===== src/rtl/jump_sfx_sequencer.sv =====
// jump_sfx_sequencer
//   Plays a jump sound effect: a square wave whose half-period shrinks by one
//   sample every STEP_SAMPLES samples while its amplitude decays. The sweep runs
//   from HALF_START down to HALF_END. Samples are handed to the codec DAC FIFO
//   through a write_ready/write handshake. When no sweep is playing, the
//   handshake keeps running and sends zero samples.
//
// Ports
//   clk          system clock (CLOCK_50 domain), rising edge
//   reset        asynchronous active-low reset
//   trigger      jump request level; a 0->1 edge (re)starts the sweep
//   mute         forces emitted samples to zero; the sweep keeps running
//   write_ready  codec FIFO can accept a sample
//   write        one-cycle sample strobe to the codec
//   sample       24-bit two's-complement sample, valid while write=1
//   busy         high while a sweep is playing
//
// State table
//   IDLE     | no sweep; the handshake sends zero samples
//   PLAY     | sweep in progress
//   HS_WAIT  | waiting for write_ready
//   HS_WRITE | write strobe; the generator advances in this cycle
//   HS_GAP   | one dead cycle so write never pulses back-to-back
module jump_sfx_sequencer #(
  parameter int          HALF_START   = 40,
  parameter int          HALF_END     = 10,
  parameter int          STEP_SAMPLES = 256,
  parameter logic [23:0] AMP_START    = 24'h200000,
  parameter logic [23:0] AMP_STEP     = 24'h010000
) (
  input  logic        clk,
  input  logic        reset,
  input  logic        trigger,
  input  logic        mute,
  input  logic        write_ready,
  output logic        write,
  output logic [23:0] sample,
  output logic        busy
);

  localparam int HW = $clog2(HALF_START + 1);
  localparam int SW = (STEP_SAMPLES > 1) ? $clog2(STEP_SAMPLES) : 1;
  localparam logic [HW-1:0] HALF_START_V = HW'(HALF_START);
  localparam logic [HW-1:0] HALF_END_V   = HW'(HALF_END);
  localparam logic [SW-1:0] STEP_LAST    = SW'(STEP_SAMPLES - 1);

  typedef enum logic {IDLE, PLAY} top_state_t;
  typedef enum logic [1:0] {HS_WAIT, HS_WRITE, HS_GAP} hs_state_t;

  top_state_t      state, state_nxt;
  hs_state_t       hs_state, hs_nxt;
  logic            trig_q;
  logic            hist_valid;
  logic [HW-1:0]   half, half_nxt;
  logic [HW-1:0]   phase_cnt, phase_nxt;
  logic [SW-1:0]   step_cnt, step_nxt;
  logic [23:0]     amp, amp_nxt;
  logic            pol_neg, pol_nxt;
  logic            trig_edge;
  logic [23:0]     tone;

  // History only becomes meaningful after the first post-reset clock, so a
  // trigger held high across reset release is not seen as an edge.
  assign trig_edge = hist_valid & trigger & ~trig_q;

  always_ff @(posedge clk or negedge reset) begin
    if (!reset) begin
      state      <= IDLE;
      hs_state   <= HS_WAIT;
      trig_q     <= 1'b0;
      hist_valid <= 1'b0;
      half       <= HALF_START_V;
      phase_cnt  <= '0;
      step_cnt   <= '0;
      amp        <= AMP_START;
      pol_neg    <= 1'b0;
    end else begin
      state      <= state_nxt;
      hs_state   <= hs_nxt;
      trig_q     <= trigger;
      hist_valid <= 1'b1;
      half       <= half_nxt;
      phase_cnt  <= phase_nxt;
      step_cnt   <= step_nxt;
      amp        <= amp_nxt;
      pol_neg    <= pol_nxt;
    end
  end

  always_comb begin
    hs_nxt = hs_state;
    case (hs_state)
      HS_WAIT:  if (write_ready) hs_nxt = HS_WRITE;
      HS_WRITE: hs_nxt = HS_GAP;
      HS_GAP:   hs_nxt = HS_WAIT;
      default:  hs_nxt = HS_WAIT;
    endcase
  end

  always_comb begin
    state_nxt = state;
    half_nxt  = half;
    phase_nxt = phase_cnt;
    step_nxt  = step_cnt;
    amp_nxt   = amp;
    pol_nxt   = pol_neg;
    if (trig_edge) begin
      // A restart takes priority over the advance and over the final sample.
      state_nxt = PLAY;
      half_nxt  = HALF_START_V;
      phase_nxt = '0;
      step_nxt  = '0;
      amp_nxt   = AMP_START;
      pol_nxt   = 1'b0;
    end else if (state == PLAY && hs_state == HS_WRITE) begin
      if (phase_cnt >= half - HW'(1)) begin
        pol_nxt   = ~pol_neg;
        phase_nxt = '0;
      end else begin
        phase_nxt = phase_cnt + HW'(1);
      end
      if (step_cnt == STEP_LAST) begin
        step_nxt = '0;
        if (half > HALF_END_V) begin
          half_nxt = half - HW'(1);
          amp_nxt  = (amp > AMP_STEP) ? (amp - AMP_STEP) : '0;
        end else begin
          state_nxt = IDLE;
        end
      end else begin
        step_nxt = step_cnt + SW'(1);
      end
    end
  end

  assign tone   = pol_neg ? (~amp + 24'd1) : amp;
  assign write  = (hs_state == HS_WRITE);
  assign busy   = (state == PLAY);
  assign sample = (write && busy && !mute) ? tone : 24'd0;

endmodule

===== config.mk =====
export PLATFORM = asap7
export DESIGN_NAME = jump_sfx_sequencer
export DESIGN_NICKNAME = d
export VERILOG_FILES = /design/src/rtl/jump_sfx_sequencer.sv
export SDC_FILE = /design/constraint.sdc
export NUM_CORES = 1
export LEC_CHECK = 0
export BUFFER_PORTS_ARGS = -buffer_cell BUFx2_ASAP7_75t_R
export CAP_MARGIN = 20
export CORE_MARGIN = 1
export CORE_UTILIZATION = 25
export CORNER = BC
export CTS_CLUSTER_SIZE = 10
export DETAILED_ROUTE_END_ITERATION = 10
export HOLD_SLACK_MARGIN = 2.0
export RECOVER_POWER = 25
export SLEW_MARGIN = 20
export SYNTH_ARGS = -nofsm -noshare
export SYNTH_HDL_FRONTEND = slang
export SYNTH_SLANG_ARGS = --single-unit

===== constraint.sdc =====
# times in ps, capacitances in fF
create_clock -name clk -period 280 [get_ports clk]
set_input_delay 0 -clock clk [delete_from_list [all_inputs] [get_ports clk]]
set_output_delay 0 -clock clk [all_outputs]
set_load 1 [all_outputs]

==> results of run 1 <==
## layer usage
metal  GRT usage (%)  wire length, um  vias up  part of all wire, %
M1                 -                -      832                    -
M3              7.81              269      100                   49
M4              1.64               42       18                  7.6
M6                 0                0        0                    0
M5             0.583                9        0                  1.6
M7                 0                0        -                    0
M2              9.07              229     1177                   42
## where the power goes
group	switching (uW)	internal (uW)	total [uW]
sequential	34.6	159	193
clock	60.4	90.6	151
combinational	43.0	61.9	105
## sequential cells by signal, indices dropped and copies added, names as in the netlist
name	cells
busy	1
phase_cnt	6
half	6
pol_neg	1
step_cnt	8
hs_state	2
hist_valid	1
amp	8
trig_q	1
## worst paths after layout
check	start	endpoint	slack (ps)	cells after the start
min reg2reg	amp[19]	amp[19]	48	1
max reg2reg	half[1]	phase_cnt[4]	45	7
min in group asynchronous	reset	half[5]	10	6
min	write_ready	hs_state[0]	5	5
max	amp[18]	sample[23]	21	7
max in group asynchronous	reset	hist_valid	222	6
## area by class of cell
type                    instances  area share, %
multi-input cells             147           42.3
repair buffers                 32           6.39
well taps                      82           6.35
clock buffers                   7           2.60
tie cells                      51           5.93
flip-flops and latches         34           34.3
inverters                      18           2.13
## cells in the mapped netlist, drive strengths merged (2+ instances only)
cell / instances
AOI21: 2
NOR2: 8
OR4: 5
OAI21: 12
OA211: 4
BUF: 25
OA21: 7
NAND2: 9
OR3: 17
INV: 18
OA22: 2
AO221: 3
OR2: 5
AND3: 23
AO21: 15
AND2: 11
DFFASRHQN: 34
XNOR2: 8
AND4: 3
AO31: 3
XOR2: 6
## cell families (layout without fill, tap and decap cells)
logic type / after synthesis / in the layout / share of synthesized area, %
compound gates: 49 / 49 / 18.0
xor+xnor: 14 / 14 / 7.12
fa+ha+maj: 1 / 1 / 0.413
buf+inv: 43 / 57 / 8.91
flops: 34 / 34 / 40.6
other cells: 2 / 51 / 0.276
simple gates: 83 / 83 / 24.7
## stage by stage
step,hold slack (ps),utilization [%],area (um^2),power (uW)
after CTS,3.96,30.3,37.6,452
after floorplan,-25.8,-,33.9,287
after global routing,3.53,30.3,37.6,466
final,4.58,30.3,37.6,449
after global placement,4.50,28.7,35.7,296
after detailed placement,4.79,28.7,35.7,297
## critical path, delay by kind of cell, from the launching register on
kind / cells / cell delay (ps)
simple gates: 4 / 102
compound gates: 1 / 20
flops: 1 / 56
xor+xnor: 1 / 24
buf+inv: 1 / 13
==> metrics, run 1 <==
status completed; ant diodes 0; flops & latches, synth 34; Area growth, synth to finish 18.6%; Post-Syn Area 31.7 um^2; Final min period 259 ps; CTS root buf BUFx4; Post-route DRC 0; Via Count about 2100; Leakage 0.0198 uW; CP startpoint kind register; final setup violation count 0; worst slack, placed between 40 and 50 ps; Initial Util between 20% and 30%; Syn Area/Cell 0.140 um^2; Worst slew margin 66.8%; WL per Instance 1.48 um; Final Net Count 294; total gr overflow 0; largest net degree at the start of global routing 32; Worst Hold Class input port to register; Final Cycle Share 92.4%; Pre-antenna DRT Iters 2; Critical Path, Cell by Cell AND3x1 > AND2x4 > AND3x1 > AO21x1 > XNOR2x2 > AND2x2 > BUFx2; RSZ-0062 raised after global routing no; Critical Path RT between 200 and 300 ps; Synth cell types 41; Core ar. 124 um^2; Hold Fails Final Rpt 0; Crit Path Category register to output pin; CTS buffer count 5; Max Cap Viol 0; largest area contributor in the netlist DFFASRHQNx1; GRT Total Usage 3.92%; Avg Vias per Cell 5.73; most used cell, CP AND3x1; slack of the critical path 21.3 ps; cts hold-fix bufs 13; htree depth 2; max-slew violation count 0; clock-pin slew on the worst setup and hold paths 16 ps; post-synth top area share approximately 41%; share of flip-flops with an asynchronous set or reset 100%; clk_skew ~2.9 ps; Port-buffer cells 14; sequential area share after synthesis around two fifths; first-pass GRT wire length 914 um; power per cell area 11900 nW/um^2; ratio of cells with drive above 1 in the final layout 33.6%; Slew @ Worst Pin 106 ps; Die Area 176 um^2; vias in the first global route roughly 2000; area of the multi-input gates 15.9 um^2; most frequent cells in the layout TIEHIx1 (35), DFFASRHQNx1 (34), BUFx2 (27); CTS sink count 34; Placed Instances 351; Crit Path Max Fanout 8; synth top area cells DFFASRHQNx1 (41%), AND3x1 (5.8%), BUFx2 (4.8%), OAI21x1 (4.4%), AO21x1 (3.9%); postcts setup bufs 0; # fillers roughly 590; max incr delay on CP 56 ps; Setup TNS Final 0 ps; Clock Latency Late Sink 41 ps; area occupied by registers 12.9 um^2; most common cell after layout, fill and taps aside TIEHIx1; Critical-path top delay cell DFFASRHQNx1; worst vdd ir between 5 and 6 mV; overall die width 13.3 um; ys flop type DFFASRHQNx1; Syn Inst Count about 230; final instance count without filler cells between 300 and 400; routability-driven placement congestion ratio 0.555; Clock Path Buffers 2; DPL Wire Length ~420 um; crit path capture type output pin; worst path arrival time approximately 260 ps; boundary pin count 31; PostCTS Resize Cnt 0; Synth Warn # 1; CTS tree built; final WL approximately 550 um; chip height 13.3 um; f_max 3870 MHz; ANT nets after route 0; starting DRC count in detailed routing 41; FP Rows 41
Note: power is estimated with default switching activity, not from simulation.
==> run 2, diff against run 1 <==
--- a/config.mk
+++ b/config.mk
@@ -14,6 +14,7 @@
 export DETAILED_ROUTE_END_ITERATION = 10
 export HOLD_SLACK_MARGIN = 2.0
 export RECOVER_POWER = 25
+export SETUP_SLACK_MARGIN = 50.0
 export SLEW_MARGIN = 20
 export SYNTH_ARGS = -nofsm -noshare
 export SYNTH_HDL_FRONTEND = slang
==> run 2 against run 1 <==
Total power is 2.3% higher. Critical path depth stayed put. Worst hold slack hardly changed. Cell count is 3.2% higher. Die area stayed put. Fmax is 13% higher. Clock skew is 0.054 ps lower. Wire length is 1.8% higher. Global-route usage hardly changed. Register-to-register slack better by 7 ps. Critical path type is now register to register. Critical endpoint is now phase_cnt[4]. Largest power group unchanged.
==> metrics, run 2 (synthesis gave the netlist of run 1 again) <==
most common cell after layout, fill and taps aside TIEHIx1; status completed; total gr overflow 0 (unchanged); htree depth 2 (unchanged); crit path capture type register; ANT nets after route 0 (unchanged); routability-driven placement congestion ratio 0.555 (unchanged); Final min period 229 ps (-30.2 ps); Clock Path Buffers 2 (unchanged); M2 WL 234 um (+2.2%); Hold Startpoint write_ready; worst vdd ir 5.15 mV (+2.3%); boundary pin count 31 (unchanged); CTS buffer count 5 (unchanged); Critical Path RT 307 ps (+27 ps); Largest regs amp x8, step_cnt x8; GRT busiest layer M2; f_max 4380 MHz (+13%); overall die width 13.3 um (unchanged); r2r startpoint half[2]; Hold Fails Final Rpt 0 (unchanged); first-pass GRT wire length 921 um (+0.77%); area occupied by registers 12.9 um^2 (unchanged); CTS root buf BUFx4; final setup violation count 0 (unchanged); Hold Path Depth 5 (unchanged); Worst slew margin 66.8% (about the same); Max Cap Viol 0 (unchanged); Final Cycle Share 81.6% (-11 points); Core ar. 124 um^2 (unchanged); Crit Path Max Fanout 7 (-1); FP Rows 41 (unchanged); Post-route DRC 0 (unchanged); Hold Crit Endpoint hs_state[0]; Avg Vias per Cell 5.74 (+0.10%); CTS sink count 34 (unchanged); Reg-to-Reg End phase_cnt[4]; RSZ-0062 raised after global routing yes; Final Net Count 306 (+4.1%); largest net degree at the start of global routing 32 (unchanged); WL per Instance 1.46 um (-1.4%); M2 Use GR 8.93% (-0.14 points); Routed M4 length 40 um (-4.8%); Crit Path Category register to register; Leakage 0.0219 uW (+11%); ant diodes 0 (unchanged); Global Route M3 Usage 7.93% (+0.12 points); GRT Total Usage 3.97% (+0.043 points); # fillers 584 (-0.34%); Clock Latency Late Sink 41 ps (about the same); M3 wire length 271 um (+0.74%); Via Count 2198 (+3.3%); worst reg-to-reg path cell count 7 (unchanged); Worst Hold Class input port to register; starting DRC count in detailed routing 54 (+32%); clk_skew 2.80 ps (-0.0544 ps); Port-buffer cells 14 (unchanged); r2r setup slk 51 ps (+7 ps); power per cell area 11800 nW/um^2 (-1.3%); final WL 560 um (+1.8%); Pre-antenna DRT Iters 3 (+1); CP startpoint kind register; max-slew violation count 0 (unchanged); CTS tree built; worst path arrival time 255 ps (-4 ps); clock-pin slew on the worst setup and hold paths 17 ps (about the same); Finished Cell Area 39.0 um^2 (+3.6%); area of the multi-input gates 16.2 um^2 (+1.6%); chip height 13.3 um (unchanged); Slew @ Worst Pin 106 ps (+0.130 ps); DPL Wire Length 424 um (unchanged); Setup TNS Final 0 ps (unchanged); routing usage on M4 1.69% (+0.045 points); most frequent cells in the layout TIEHIx1 (35), DFFASRHQNx1 (34), BUFx2 (27); Die Area 176 um^2 (unchanged); Initial Util 25.5% (unchanged); Post-DP Area 35.7 um^2 (unchanged); Area growth, synth to finish 22.8%; ratio of cells with drive above 1 in the final layout 37.2% (+3.6 points); vias in the first global route 2033 (+2.3%)
==> run 2: changes by cell type in the layout (fill, tap and decap cells not counted), sizes merged <==
| cell | previous run | this run |
|---|---|---|
| BUF | 39 | 51 |
==> run 2: how the worst max path moves through the flow <==
stage	endpoint	startpoint	slack, ps	cells after the start
after floorplan	phase_cnt[5]	hs_state[0]	57	7
after global placement	amp[18]	step_cnt[0]	50	7
after detailed placement	amp[18]	step_cnt[0]	47	7
after CTS	sample[23]	amp[17]	45	7
after global routing	phase_cnt[4]	half[2]	46	7
final	phase_cnt[4]	half[2]	51	7
==> run 2: timing repair <==
action	CTS	global route
endpoints found under the hold margin	38	0
setup buffers	4	8
gates resized for setup	2	3
setup endpoints to repair	5	8
pin swaps	1	9
hold buffers	13	0
==> run 2: where the power goes <==
part	switching, uW	internal (uW)	total, uW
Combinational	49.5	69.6	119
Sequential	30.7	159	189
Clock	60.4	90.6	151
==> run 2: per-layer routing <==
layer | vias up | part of all wire (%)
M1 | 855 | -
M2 | 1235 | 42
M3 | 86 | 48
M4 | 22 | 7.1
M5 | 0 | 2.5
M6 | 0 | 0
M7 | - | 0
==> run 2: area by class of cell <==
type / count / share of cell area, %
clock buffer: 7 / 2.51
inverter: 18 / 2.06
timing repair buffer: 44 / 9.01
sequential: 34 / 33.1
tie: 51 / 5.72
tap: 82 / 6.13
multi-input combinational: 147 / 41.5
==> run 2: worst max-delay path, cell delays in order, from the launching register on <==
cell	delay [ps]
DFFASRHQNx1	57
AND5x1	35
XNOR2x2	25
AO221x1	17
AO31x2	19
AO31x2	22
AND2x4	17
AND3x2	20
==> run 2: through the flow <==
| step | cells | util (%) | setup slack, ps | hold WS, ps | power (uW) |
|---|---|---|---|---|---|
| 3_5_place_dp | 351 | 28.7 | 47.2 | 4.79 | 297 |
| 4_1_cts | 375 | 30.6 | 45.3 | 3.96 | 456 |
| 3_3_place_gp | 351 | 28.7 | 50.0 | 4.50 | 296 |
| 2_1_floorplan | 275 | - | 56.7 | -25.8 | 287 |
| 5_1_grt | 383 | 31.4 | 46.1 | 3.53 | 476 |
| 6_report | 383 | 31.4 | 51.5 | 4.61 | 459 |
==> run 3, diff against run 2 <==
--- a/config.mk
+++ b/config.mk
@@ -5,6 +5,7 @@
 export SDC_FILE = /design/constraint.sdc
 export NUM_CORES = 1
 export LEC_CHECK = 0
+export ABC_AREA = 1
 export BUFFER_PORTS_ARGS = -buffer_cell BUFx2_ASAP7_75t_R
 export CAP_MARGIN = 20
 export CORE_MARGIN = 1
==> constraint.sdc (replaced) <==
# times in ps, capacitances in fF
create_clock -name clk -period 207 [get_ports clk]
set_input_delay 0 -clock clk [delete_from_list [all_inputs] [get_ports clk]]
set_output_delay 0 -clock clk [all_outputs]
set_load 1 [all_outputs]
==> run 3 against run 2 <==
The flow now finishes with violations (setup timing). Sequential share of layout area fell by 3.4 points. Sequential cell count stayed put. Combinational power grew to 3.1 times the previous value. Largest cell class unchanged. Highest routed layer unchanged.
==> metrics, run 3 <==
GRT Total Usage 4.16% (+0.20 points); max-slew violation count 0 (unchanged); Final Net Count 354 (+16%); Hold Startpoint trigger; CTS sink count 34 (unchanged); CTS root buf BUFx4; Core ar. 130 um^2 (+4.4%); ant diodes 0 (unchanged); Syn Area/Cell 0.132 um^2 (-5.9%); WL per Instance 1.36 um (-6.7%); Syn Inst Count 251 (+11%); synth top area cells DFFASRHQNx1 (39%), NAND2x1 (6.6%), OAI21x1 (6.3%), NOR2x1 (6.1%), XOR2x2 (4.8%); CTS tree built; final instance count without filler cells 434 (+13%); most frequent cell after synthesis DFFASRHQNx1; largest area contributor in the netlist DFFASRHQNx1; starting DRC count in detailed routing 40 (-26%); most common cell after layout, fill and taps aside BUFx3; Critical Path RT 235 ps (-72 ps); Synth top cells by count DFFASRHQNx1 (34), INVx1 (30), NAND2x1 (25); Leakage 0.0248 uW (+13%); Avg Vias per Cell 5.40 (-5.9%); Final Cycle Share 101% (+20 points); first-pass GRT wire length 987 um (+7.2%); crit path capture type register; Die Area 183 um^2 (+3.9%); clock-pin slew on the worst setup and hold paths 16 ps (about the same); Placed Instances 395 (+13%); status finished with violations; Clock Latency Late Sink 42 ps (about the same); Slew @ Worst Pin 96.2 ps (-10.1 ps); worst vdd ir 3.73 mV (-28%); sequential area share after synthesis 38.8% (-1.8 points); Final min period 209 ps (-19.1 ps); worst setup path startpoint half[1]; final setup violation count 7 (+7); Reg-to-Reg End phase_cnt[0]; Crit Path Category register to register; power per cell area 19800 nW/um^2 (+68%); Synth cell types 30 (-27%); Initial Util 25.6% (+0.034 points); clk_skew 2.60 ps (-0.203 ps); Post-route DRC 0 (unchanged); Max Cap Viol 0 (unchanged); Area growth, synth to finish 31.1%; RSZ-0062 raised after global routing yes; CP startpoint kind register; routability-driven placement congestion ratio 0.529 (-4.6%); Hold Crit Endpoint trig_q; boundary pin count 31 (unchanged); htree depth 2 (unchanged); CTS buffer count 5 (unchanged); share of flip-flops with an asynchronous set or reset 100% (unchanged); Crit Path Max Fanout 6 (-1); Hold Path Depth 5 (unchanged); Post-DP Area 39.0 um^2 (+9.1%); Via Count 2343 (+6.6%); largest net degree at the start of global routing 21 (-34%); Worst Hold Class input port to register; chip height 13.5 um (+1.9%); Port-buffer cells 14 (unchanged); ys flop type DFFASRHQNx1; Synth Warn # 1 (unchanged); Hold WS 9.43 ps (+4.82 ps); r2r setup slk -2 ps (-54 ps); flops & latches, synth 34 (unchanged); ratio of cells with drive above 1 in the final layout 36.0% (-1.2 points); most frequent cells in the layout BUFx3 (36), TIEHIx1 (35), DFFASRHQNx1 (34); FP Rows 42 (+2.4%); final WL 592 um (+5.7%); worst reg-to-reg path cell count 9 (+2); f_max 4780 MHz (+9.1%); DPL Wire Length 436 um (+2.8%); post-synth top area share 38.8% (-1.8 points); ANT nets after route 0 (unchanged); r2r startpoint half[1]; Clock Path Buffers 2 (unchanged); Post-Syn Area 33.2 um^2 (+4.5%); Worst slew margin 69.9% (+3.2 points); slack of the critical path -2.37 ps (-53.9 ps); Setup TNS Final -11.1 ps (-11.1 ps); worst path arrival time 237 ps (-18 ps); total gr overflow 0 (unchanged); Hold Fails Final Rpt 0 (unchanged); Pre-antenna DRT Iters 3 (unchanged); overall die width 13.5 um (+1.9%); Largest regs amp x8, step_cnt x8; Pwr Total 863 uW (+88%); Finished Cell Area 43.5 um^2 (+12%); failing checks setup timing; vias in the first global route 2270 (+12%)
## run 3: cell types whose count changed after synthesis, moves of 4 or more
| cell | previous run | this run |
|---|---|---|
| AOI21x1 | 2 | 11 |
| INVx1 | 17 | 30 |
| NAND2x1 | 9 | 25 |
| NOR2x1 | 8 | 23 |
| OR3x1 | 12 | 1 |
| OR3x2 | 4 | 0 |
| XOR2x2 | 6 | 10 |
| XNOR2x2 | 7 | 0 |
| OAI21x1 | 12 | 18 |
| NAND2x2 | 0 | 6 |
## run 3: metrics by stage
stage / setup WS [ps] / util (%)
after floorplan: 1.99 / -
after global placement: -2.74 / 30.0
after detailed placement: -4.11 / 30.0
after CTS: -3.32 / 32.8
after global routing: -9.52 / 33.5
final: -2.37 / 33.5
## run 3: kinds of logic after synthesis
kind of cell | synth area share (%)
buffers and inverters | 9.14
other | 0.264
XOR/XNOR | 4.83
AND/OR/NAND/NOR | 28.0
flip-flops | 38.8
AO/OA/AOI/OAI | 18.9
## run 3: power by group
group          internal [uW]  leakage, uW  total, uW  switching (uW)
combinational            183       0.0203        374             191
clock                    115     0.000826        206            91.3
sequential               238      0.00367        283            44.9
## run 3: cell type report
class	count	area [um^2]
timing repair buffer	62	5.55
clock buffer	7	0.919
fill	604	86.3
tap	84	2.45
sequential	34	12.9
clock inverter	1	0.0875
inverter	34	1.62
tie	51	2.23
multi-input combinational	161	17.7
## run 3: timing repair
action	4_1_cts	5_1_grt
setup buffers	13	6
setup endpoints to repair	34	36
pin swaps	6	6
resized for setup	20	6
hold buffers	12	0
endpoints found under the hold margin	24	0
## run 3: worst max-delay path by stage
stage,endpoint,slack (ps),cells after the start
floorplan,pol_neg,2,9
global placement,phase_cnt[4],-3,9
detailed placement,pol_neg,-4,10
CTS,phase_cnt[4],-3,9
global route,pol_neg,-10,9
finish,phase_cnt[0],-2,9
## run 3: critical path, cell delays in order (launching register included)
cell,delay [ps]
DFFASRHQNx1,55
NAND2x2,22
NOR3x1,18
NAND3x1,18
NAND2x1,14
AOI21x1,12
NOR2x1,13
NAND2x2,16
NAND2x2,14
NOR2x1,10
## run 3: layer usage
layer	track usage, %	vias to the layer above	wire (um)
M1	-	938	-
M2	8.97	1298	234
M3	8.31	82	296
M4	1.46	25	39
M5	1.59	0	21
M6	0	0	0
M7	0	-	0
